## src/rtl/fp_acc_feeder_pkg.sv

```systemverilog
// fp_acc_pkg: FSM state type and FP32 field constants
// shared by the accumulator feeder and its helpers.
package fp_acc_pkg;

  typedef enum logic [1:0] {
    IDLE,
    FEED,
    DRAIN,
    DONE
  } state_e;

  localparam logic [31:0] FP32_ZERO     = 32'h0000_0000;
  localparam int          FP32_EXP_MSB  = 30;
  localparam int          FP32_EXP_LSB  = 23;
  localparam logic [7:0]  FP32_EXP_ALL1 = 8'hFF;

endpackage

```

## src/rtl/fp_acc_feeder_special.sv

```systemverilog
// fp32_special_detect: combinational NaN/Inf classifier
// working on the magnitude bits of an FP32 word.
module fp32_special_detect
  import fp_acc_pkg::*;
(
  input  logic [30:0] mag,
  output logic        is_inf,
  output logic        is_nan
);

  logic exp_all1;
  logic frac_nz;

  always_comb begin
    exp_all1 = mag[FP32_EXP_MSB:FP32_EXP_LSB] == FP32_EXP_ALL1;
    frac_nz  = |mag[FP32_EXP_LSB-1:0];
    is_inf   = exp_all1 & ~frac_nz;
    is_nan   = exp_all1 & frac_nz;
  end

endmodule

```

## src/rtl/fp_acc_feeder.sv

```systemverilog
// fp_acc_feeder: burst sequencer in front of the pipelined FP32
// accumulator. FP_ACC_FEEDER_NAN_CHECK_EN adds the invalid output.
module fp_acc_feeder
  import fp_acc_pkg::*;
#(
  parameter int ACC_LATENCY = 3,
  parameter int CNT_W       = 16
) (
  input  logic             clock,
  input  logic             reset,
  input  logic             clk_en,
  input  logic             start,
  input  logic [CNT_W-1:0] num_terms,
  input  logic [31:0]      in_data,
  input  logic             in_valid,
  output logic             in_ready,
  output logic [31:0]      acc_x,
  output logic             acc_n,
  output logic             acc_en,
  input  logic [31:0]      acc_r,
  input  logic             acc_xo,
  input  logic             acc_xu,
  input  logic             acc_ao,
  output logic [31:0]      result,
  output logic             xo,
  output logic             xu,
  output logic             ao,
  output logic             busy,
  output logic             done
`ifdef FP_ACC_FEEDER_NAN_CHECK_EN
  ,
  output logic             invalid
`endif
);

  localparam int DW =
    (ACC_LATENCY > 1) ? $clog2(ACC_LATENCY) : 1;
  localparam logic [DW-1:0] DRN_LAST = DW'(ACC_LATENCY - 1);

  state_e           state_q, state_d;
  logic [CNT_W-1:0] rem_q, rem_d;
  logic [DW-1:0]    drn_q, drn_d;
  logic             first_q, first_d;
  logic [2:0]       sticky_q, sticky_d;
  logic [2:0]       flag_q, flag_d;
  logic [31:0]      result_q, result_d;

  logic             accept;
  logic             drain_end;
  logic             track;
  logic             go;
  logic [2:0]       acc_flags;

  // Flags are tracked from the first accepted term until capture.
  always_comb begin
    acc_flags = {acc_xo, acc_xu, acc_ao};
    accept    = clk_en & in_valid & (state_q == FEED);
    drain_end = (state_q == DRAIN) & (drn_q == DRN_LAST);
    go        = (state_q == IDLE) & start;
    track     = (state_q == DRAIN) |
                ((state_q == FEED) & (accept | ~first_q));
  end

  always_ff @(posedge clock) begin
    if (reset) begin
      state_q <= IDLE;
    end else begin
      state_q <= state_d;
    end
  end

  always_comb begin
    state_d = state_q;
    if (clk_en) begin
      unique case (state_q)
        IDLE: begin
          if (start) begin
            state_d = (num_terms == '0) ? DONE : FEED;
          end
        end
        FEED: begin
          if (accept && rem_q == CNT_W'(1)) begin
            state_d = DRAIN;
          end
        end
        DRAIN: begin
          if (drain_end) begin
            state_d = DONE;
          end
        end
        DONE: begin
          state_d = IDLE;
        end
        default: begin
          state_d = IDLE;
        end
      endcase
    end
  end

  always_comb begin
    rem_d    = rem_q;
    drn_d    = drn_q;
    first_d  = first_q;
    sticky_d = sticky_q;
    flag_d   = flag_q;
    result_d = result_q;
    if (clk_en) begin
      if (go) begin
        rem_d    = num_terms;
        drn_d    = '0;
        first_d  = 1'b1;
        sticky_d = '0;
        flag_d   = '0;
        if (num_terms == '0) begin
          result_d = FP32_ZERO;
        end
      end
      if (track) begin
        sticky_d = sticky_q | acc_flags;
      end
      if (accept) begin
        rem_d   = rem_q - CNT_W'(1);
        first_d = 1'b0;
      end
      if (state_q == DRAIN) begin
        drn_d = drn_q + DW'(1);
      end
      if (drain_end) begin
        result_d = acc_r;
        flag_d   = sticky_q | acc_flags;
      end
    end
  end

  always_ff @(posedge clock) begin
    if (reset) begin
      rem_q    <= '0;
      drn_q    <= '0;
      first_q  <= 1'b0;
      sticky_q <= '0;
      flag_q   <= '0;
      result_q <= FP32_ZERO;
    end else begin
      rem_q    <= rem_d;
      drn_q    <= drn_d;
      first_q  <= first_d;
      sticky_q <= sticky_d;
      flag_q   <= flag_d;
      result_q <= result_d;
    end
  end

  // Idle feed cycles push +0.0 so the running sum is unchanged.
  always_comb begin
    in_ready = clk_en & (state_q == FEED);
    acc_x    = accept ? in_data : FP32_ZERO;
    acc_n    = accept & first_q;
    acc_en   = clk_en;
    busy     = state_q != IDLE;
    done     = state_q == DONE;
    result   = result_q;
    xo       = flag_q[2];
    xu       = flag_q[1];
    ao       = flag_q[0];
  end

`ifdef FP_ACC_FEEDER_NAN_CHECK_EN
  logic inv_q, inv_d;
  logic t_inf;
  logic t_nan;

  fp32_special_detect u_detect (
    .mag    (in_data[30:0]),
    .is_inf (t_inf),
    .is_nan (t_nan)
  );

  always_comb begin
    inv_d = inv_q;
    if (go && clk_en) begin
      inv_d = 1'b0;
    end
    if (accept && (t_inf || t_nan)) begin
      inv_d = 1'b1;
    end
  end

  always_ff @(posedge clock) begin
    if (reset) begin
      inv_q <= 1'b0;
    end else begin
      inv_q <= inv_d;
    end
  end

  always_comb begin
    invalid = inv_q;
  end
`endif

endmodule
```

## config.mk

```make
export PLATFORM = ihp-sg13g2
export DESIGN_NAME = fp_acc_feeder
export DESIGN_NICKNAME = d
export VERILOG_FILES = /design/src/rtl/fp_acc_feeder_pkg.sv /design/src/rtl/fp_acc_feeder_special.sv /design/src/rtl/fp_acc_feeder.sv
export SDC_FILE = /design/constraint.sdc
export NUM_CORES = 1
export LEC_CHECK = 0
export ABC_AREA = 1
export BUFFER_PORTS_ARGS = -buffer_cell sg13g2_buf_4
export CAP_MARGIN = 5
export CORE_ASPECT_RATIO = 0.75
export CORE_MARGIN = 25
export CORE_UTILIZATION = 27
export DETAILED_ROUTE_END_ITERATION = 10
export HOLD_SLACK_MARGIN = 0.15
export MAX_ROUTING_LAYER = Metal4
export PLACE_DENSITY_LB_ADDON = 0.12
export SYNTH_ARGS = -nofsm -noshare
export SYNTH_HDL_FRONTEND = slang
export SYNTH_SLANG_ARGS = --single-unit
```

## constraint.sdc

```tcl
create_clock -name clock -period 1.72 [get_ports clock]
set_input_delay 0.516 -clock clock [delete_from_list [all_inputs] [get_ports clock]]
set_output_delay 0.516 -clock clock [all_outputs]
set_load 0.03 [all_outputs]
```

### Word-level counts from Yosys, hierarchy flattened

Cells that the tools add are included.

| storage, ports and cells | value |
|---|---|
| ROM bits | 0 |
| input bits | 88 |
| memories kept | 0 |
| logic and storage cells | 61 |
| register bits | 59 |
| bits in writable memories | 0 |
| latch bits | 0 |
| output and inout port bits | 72 |

| cells by class | value |
|---|---|
| bitwise logic cells | 11 |
| eq/ne operators | 8 |
| $add $sub $neg | 2 |
| div/mod/pow operators | 0 |
| magnitude comparators | 0 |
| reductions and logical operators | 15 |
| multipliers | 0 |
| mux-type cells | 18 |
| shift-type cells | 0 |

Operators by type and width:

| kind | count |
|---|---|
| 2-to-1 mux 32 bit | 4 |
| 2-to-1 mux 16 bit | 2 |
| == test 16 x 1 -> 1 bit, second input constant | 1 |
| zero test 16 bit | 1 |
| subtractor 16 x 1 -> 16 bit, second input constant | 1 |
| 2-to-1 mux 2 bit | 6 |
| nonzero test 2 bit | 6 |
| 2-to-1 mux 3 bit | 3 |
| one-hot mux 2 bit (4 select lines) | 1 |
| AND reduction 2 bit | 4 |
| AND 1 bit | 7 |
| == test 2 bit, second input constant | 3 |
| != test 2 bit, second input constant | 2 |
| AND reduction 4 bit | 1 |
| OR 3 bit | 1 |
| AND reduction 3 bit | 1 |
| adder 2 x 1 -> 2 bit, second input constant | 1 |
| == test 2 x 1 -> 1 bit, second input constant | 1 |
| zero test 2 bit | 1 |
| 2-to-1 mux 1 bit | 2 |
| != test 2 x 1 -> 1 bit, second input constant | 1 |
| OR 1 bit | 2 |
| logical AND 1 bit | 1 |
| inverter 1 bit | 1 |

### Logic depth before layout (Yosys ltp)

Gate-level depths: netlist (run 1).

| logic depth | value |
|---|---|
| depth in word-level cells | 7 |
| gate-level depth with buffers | 10 |

### Least setup slack after synthesis (run 1)

Ideal clock, no wire load.

| timing path | value |
|---|---|
| path kind | input -> output |
| start point | input clk_en |
| end point | output acc_x[10] |
| path buffers | 3 |
| required time | 1.204 ns |
| stages | 7 |
| arrival | 1.348 ns |
| setup slack | -0.144 ns |
| cell sequence | nand3_1 nor2_1 inv_1 buf_2 buf_2 buf_2 nor2b_1 |

| between the ends | value |
|---|---|
| word-level cells in the longest chain between the ends | 3 |

Ends and longest elaborated chain:

| what | RTL line | text |
|---|---|---|
| from (decl) | fp_acc_feeder.sv:11 | `input logic clk_en,` |
| AND 1 bit (2 in a row) | fp_acc_feeder.sv:57 | `accept = clk_en & in_valid & (state_q == FEED);` |
| 2-to-1 mux 32 bit | fp_acc_feeder.sv:157 | `acc_x = accept ? in_data : FP32_ZERO;` |
| to (decl) | fp_acc_feeder.sv:17 | `output logic [31:0] acc_x,` |

Every way passes these cells.

### Worst setup path in the final report (run 1)

| timing path | value |
|---|---|
| start point | input clk_en |
| end point | output acc_x[17] |

The elaborated chain is that of the path after synthesis.

==> impl_metrics.yaml, run 1 <==
run_status:
  status: "finished, violations left"
  violations: "max-fanout violations"
finish:
  syn_to_final_growth_pct: 71.20
  drive_gt1_frac: 0.3428
  final_cell_count_no_fill: 703
  fin_nets: 788
  final_cell_mix: "buf_4, nor2_1, a21oi_1"
  fillers: 1311
  final_util: 0.4810
  postLayoutCellArea_um2: 10310
  final_common_cell: "buf_4"
  antenna_cells: 0
yosys:
  syn_inst: 426
  synth_xor_xnor_area_share: 0
  synth_cell_types: 26
  ys_ff_latch: 59
  synth_comb_area_leader: "simple AND/OR/NAND/NOR gates"
  ys_seq_area_frac: 0.4800
  yosys_warnings: 1
  synth-simple-area-share: 0.3218
  post_synth_mux_area_share: 0
  synth_compound_area_frac: 0.1332
  synth_area_leaders: "dfrbpq_1, a21oi_1, nor2_1"
  synth_top_area_frac: 0.4800
  synth.avg_cell_area_um2: 14.14
  synth.largest_area_cell: "dfrbpq_1"
  syn_area_um2: 6022
place:
  dp.cells: 678
  dpl.hpwl_um: 15850
  portBuffers: 159
  dpl_cell_area_um2: 9257
  finalWeightedCongestion: 0.6592
drt:
  drc_errors: 0
  drt_iter0_markers: 107
  num_vias: 3575
  totalWireLength_um: 18620
  avgRoutedWirePerCell_um: 26.49
  viasPerCell: 5.085
  dr.pass1.iters: 4
  ant_nets: 0
setup_path:
  cp_data_arrival_time_ns: 1.18
  crit_path_max_fanout: 8
  worst-endpoint-required_ns: 1.20
  end_kind: "primary output"
  cp-start-kind: "primary input"
  critical_path_class: "primary input to primary output"
hold_path:
  hold_class: "flop to flop"
floorplanning:
  dieWidth_um: 222.4
  dieArea_um2: 39890
  coreArea_um2: 21440
  rows: 33
  num_tap_cells: 0
  fp.dieH_um: 179.3
  start_util: 0.2809
  io_pins: 160
sta:
  clock_skew_ns: 0.005891
  setup_viol: 0
  worstMarginPinSlew_ns: 0.3281
  relSlewSlack: 0.8692
  fin_crit_sh: 0.9844
  hold_viol: 0
  period_needed_ns: 1.693
  rsz0062_at_grt: "true"
  whs_ns: 0.3038
  fmax_mhz: 590.6
  slew_violations: 0
  drv_fanout: 1
clock_tree:
  cts_buffer_depth: 2
  cts_buffers: 17
  cts.sinks: 59
  h-tree-depth: 4
  ctsHoldBuffers: 0
  root_buffer: "buf_8"
  clk_pin_slew_worst_paths_ns: 0.03
  tritoncts: "built"
  insertion_delay_ns: 0.29
global_routing:
  first_global_vias: 3886
  grt_antenna_before_repair: 0
  grt-ovfl-total: 0
  grt_pass1_wl_um: 27760
  grt_use_total: 0.08843
  grt_start_max_net_pins: 17
pwr:
  combPwrFrac: 0.098
  ir_drop_v: 0.006874
  finalPower_mw: 4.262
  powerDensity_nw_per_um2: 413.4
  p_sw_frac: 0.1722
  p_leak_nw: 781.4
  power.share.clock: 0.451
  netSwitchingPower_mw: 0.7339
  p_int_mw: 3.527
  seqPwrFrac: 0.451
run:
  cap_violations: 0
==> kinds of logic (layout without fill, tap and decap cells) <==
logic type             count (synthesis)  in the layout
DFF                                   59             59
and+or+nand+nor                      234            234
buffers and inverters                 47            266
AOI/OAI and AO/OA                     85             85
other                                  1             59
==> layer usage <==
metal | up-vias | GRT usage | routed length [um]
Metal1 | 1948 | - | -
Metal2 | 1595 | 0.1590 | 10660
Metal3 | 32 | 0.1023 | 7866
Metal4 | 0 | 0 | 92
Metal5 | - | - | 0
==> registers in the layout, summed over array words and instances (netlist names) <==
| signal | count |
|---|---|
| drn_q | 2 |
| flag_q | 3 |
| sticky_q | 3 |
| first_q | 1 |
| state_q | 2 |
| rem_q | 16 |
| result | 32 |
==> cells in the mapped netlist <==
| master | count |
|---|---|
| a21o_1 | 5 |
| a21oi_1 | 62 |
| a221oi_1 | 2 |
| a22oi_1 | 1 |
| and2_1 | 3 |
| and3_1 | 1 |
| buf_1 | 10 |
| buf_2 | 10 |
| buf_4 | 1 |
| buf_8 | 3 |
| dfrbpq_1 | 59 |
| inv_1 | 21 |
| inv_4 | 2 |
| nand2_1 | 43 |
| nand2_2 | 3 |
| nand2b_1 | 10 |
| nand3_1 | 11 |
| nand3b_1 | 3 |
| nand4_1 | 2 |
| nor2_1 | 75 |
| nor2_2 | 3 |
| nor2b_1 | 38 |
| nor3_1 | 41 |
| o21ai_1 | 15 |
| or2_1 | 1 |
| tiehi | 1 |
==> area by class of cell <==
type                    instances  area, um^2  area share
multi-input cells             319        2863      0.2777
clock inverters                 5       27.22    0.002640
repair buffers                221        3210      0.3113
flip-flops and latches         59        2894      0.2807
tie cells                      59       428.2     0.04153
clock buffers                  17       749.3     0.07269
inverters                      23       137.9     0.01338
==> critical path: stages <==
cell and delay (ns):
buf_16 0.05, nand3_1 0.12, nor2_2 0.09, inv_2 0.05, buf_8 0.10, buf_16 0.08
nor2b_2 0.07, buf_8 0.09
==> stage by stage <==
stage | worst slack, ns | setup TNS, ns
after global placement | -0.008612 | -0.02256
after detailed placement | -0.03363 | -0.1125
after global routing | -0.01196 | -0.04503
final | 0.02691 | 0
after CTS | 0.005463 | 0
after floorplan | 0.003289 | 0
==> worst paths after layout <==
| check | cells after the start | startpoint | slack [ns] | to |
|---|---|---|---|---|
| setup reg to reg | 10 | state_q[0]$_SDFFE_PP0P_ | 0.26 | rem_q[11]$_SDFFE_PP0P_ |
| hold / removal | 2 | sticky_q[2]$_SDFFE_PP0P_ | 0.30 | sticky_q[2]$_SDFFE_PP0P_ |
| setup / recovery | 8 | clk_en | 0.03 | acc_x[17] |
| hold reg to reg | 2 | sticky_q[2]$_SDFFE_PP0P_ | 0.30 | sticky_q[2]$_SDFFE_PP0P_ |
==> power groups by stage <==
stage	Combinational (mW)	Sequential [mW]	Clock (mW)
after floorplan	0.197	1.93	0
after global placement	0.393	1.94	0
after detailed placement	0.397	1.94	0
after CTS	0.401	1.92	1.97
after global routing	0.453	1.93	2.03
final	0.416	1.92	1.92
==> repair_timing <==
item / CTS / global route
setup buffers: 2 / 1
pin swaps: 2 / 2
setup endpoints to repair: 28 / 31
resized for setup: 2 / 28
No activity file was read; power rests on OpenSTA's default activity.
==> inputs of run 2 (changes only) <==
BUFFER_PORTS_ARGS = unset   (was -buffer_cell sg13g2_buf_4)
DONT_BUFFER_PORTS = 1   (was unset)
==> run 2 against run 1 <==
Effect of this change:
- the flow still finishes with violations (max-fanout violations)
- first-iteration DRC count grew 12%
- die area is the same
- via count shrank 15%
- power shrank 3.4%
- global-route usage shrank 0.87 points
- clock skew shrank 0.0021 ns
- utilization shrank 9.6 points
- sequential power is essentially flat
- setup slack gained 0.063 ns
- clock power is essentially flat
- hold slack lost 0.016 ns
- critical endpoint is now acc_x[28]
==> impl_metrics.yaml, run 2 (synthesis gave the netlist of run 1 again) <==
finish:
  antenna_cells: 0
  largest_reg_flops: 32
  fin_nets: 639
  syn_to_final_growth_pct: 36.85
  final_cell_count_no_fill: 554
  final_common_cell: "nor2_1"
  final_cell_mix: "nor2_1, a21oi_1, tiehi"
  final_util: 0.3845
  postLayoutCellArea_um2: 8241
  drive_gt1_frac: 0.1913
setup_path:
  worstSetupStartpoint: "state_q[1]$_SDFFE_PP0P_"
  slowest_stage: "dfrbpq_2"
  cp_num_buf_inv: 4
  end_kind: "primary output"
  cp_slowest_stage_delay_ns: 0.20
  worst-endpoint-required_ns: 1.20
  crit_family: "buffers and inverters"
  rr_startpoint: "state_q[1]$_SDFFE_PP0P_"
  crit_path_max_fanout: 8
  cp-start-kind: "flop"
  cp_data_arrival_time_ns: 1.11
  critical_path_class: "flop to primary output"
  path_cells: "inv_1, nand3_1, nor2_2, inv_4, buf_4, nor2b_2, buf_8"
floorplanning:
  start_util: 0.2809
  fp.dieH_um: 179.3
  dieArea_um2: 39890
  dieWidth_um: 222.4
  rows: 33
  io_pins: 160
  num_tap_cells: 0
  coreArea_um2: 21440
clock_tree:
  insertion_delay_ns: 0.29
  cts.sinks: 59
  tritoncts: "built"
  h-tree-depth: 4
  ctsHoldBuffers: 0
  root_buffer: "buf_8"
  cts_buffers: 17
  cts_buffer_depth: 2
  clk_pin_slew_worst_paths_ns: 0.03
place:
  portBuffers: 0
  dpl_worst_slack_ns: 0.02086
  finalWeightedCongestion: 0.6387
  dpl_cell_area_um2: 7397
  dp.cells: 526
  dpl.hpwl_um: 14030
global_routing:
  grt_pass1_wl_um: 24740
  grt_antenna_before_repair: 0
  grt_start_max_net_pins: 53
  first_global_vias: 3299
  grt-ovfl-total: 0
  grt_use_total: 0.07970
drt:
  ant_nets: 0
  num_vias: 3040
  drt_iter0_markers: 120
  viasPerCell: 5.487
  drc_errors: 0
  dr.pass1.iters: 4
  totalWireLength_um: 17020
  avgRoutedWirePerCell_um: 30.72
sta:
  slew_violations: 0
  period_needed_ns: 1.630
  drv_fanout: 1
  fin_crit_sh: 0.9477
  clock_skew_ns: 0.003756
  fmax_mhz: 613.5
  setup_viol: 0
  worstMarginPinSlew_ns: 0.2221
  hold_viol: 0
  setup_slack_ns: 0.08988
  relSlewSlack: 0.9114
run_status:
  violations: "max-fanout violations"
  status: "finished, violations left"
run:
  cap_violations: 0
pwr:
  powerDensity_nw_per_um2: 499.6
  p_leak_nw: 883.6
  ir_drop_v: 0.006726
  finalPower_mw: 4.117
hold_path:
  hold_class: "primary input to flop"
  hp-start: "reset"
-- run 2: area by class of cell --
| class | instances | area, um^2 |
|---|---|---|
| repair buffers | 72 | 1138 |
| clock inverters | 5 | 27.22 |
| inverters | 23 | 141.5 |
| flip-flops and latches | 59 | 2894 |
| tie cells | 59 | 428.2 |
| multi-input cells | 319 | 2863 |
| clock buffers | 17 | 749.3 |
| fillers | 1366 | 13190 |
-- run 2: layer usage --
metal   track usage  vias to the layer above  routed length [um]
Metal1            -                     1648                   -
Metal2       0.1401                     1367                9700
Metal3      0.09460                       25                7243
Metal4    0.0001122                        0                  77
Metal5            -                        -                   0
-- run 2: through the flow --
step | TNS [ns] | hold slack (ns)
6_report | 0 | 0.2883
5_1_grt | -0.1533 | 0.2856
4_1_cts | 0 | 0.2865
3_5_place_dp | 0 | 0.2954
3_3_place_gp | 0 | 0.2875
2_1_floorplan | 0 | 0.2746
-- run 2: power breakdown --
| part | total, mW | switching (mW) | internal (mW) |
|---|---|---|---|
| registers | 1.92 | 0.0193 | 1.91 |
| clock network | 1.93 | 0.535 | 1.40 |
| logic | 0.260 | 0.149 | 0.111 |
| total | 4.12 | 0.703 | 3.41 |
-- run 2: path summary, 6_finish.rpt --
check / to / slack, ns / depth (start not counted)
hold reg to reg: sticky_q[2]$_SDFFE_PP0P_ / 0.30 / 2
setup / recovery: acc_x[28] / 0.09 / 7
hold / removal: result[29]$_SDFFE_PP0P_ / 0.29 / 1
setup reg to reg: rem_q[6]$_SDFFE_PP0P_ / 0.20 / 12
-- run 2: timing repair --
action                                  in CTS  in global routing
gates resized for setup                      2                  5
setup buffers                                1                  5
endpoints found under the setup margin      31                 31
pin swaps                                    1                  2
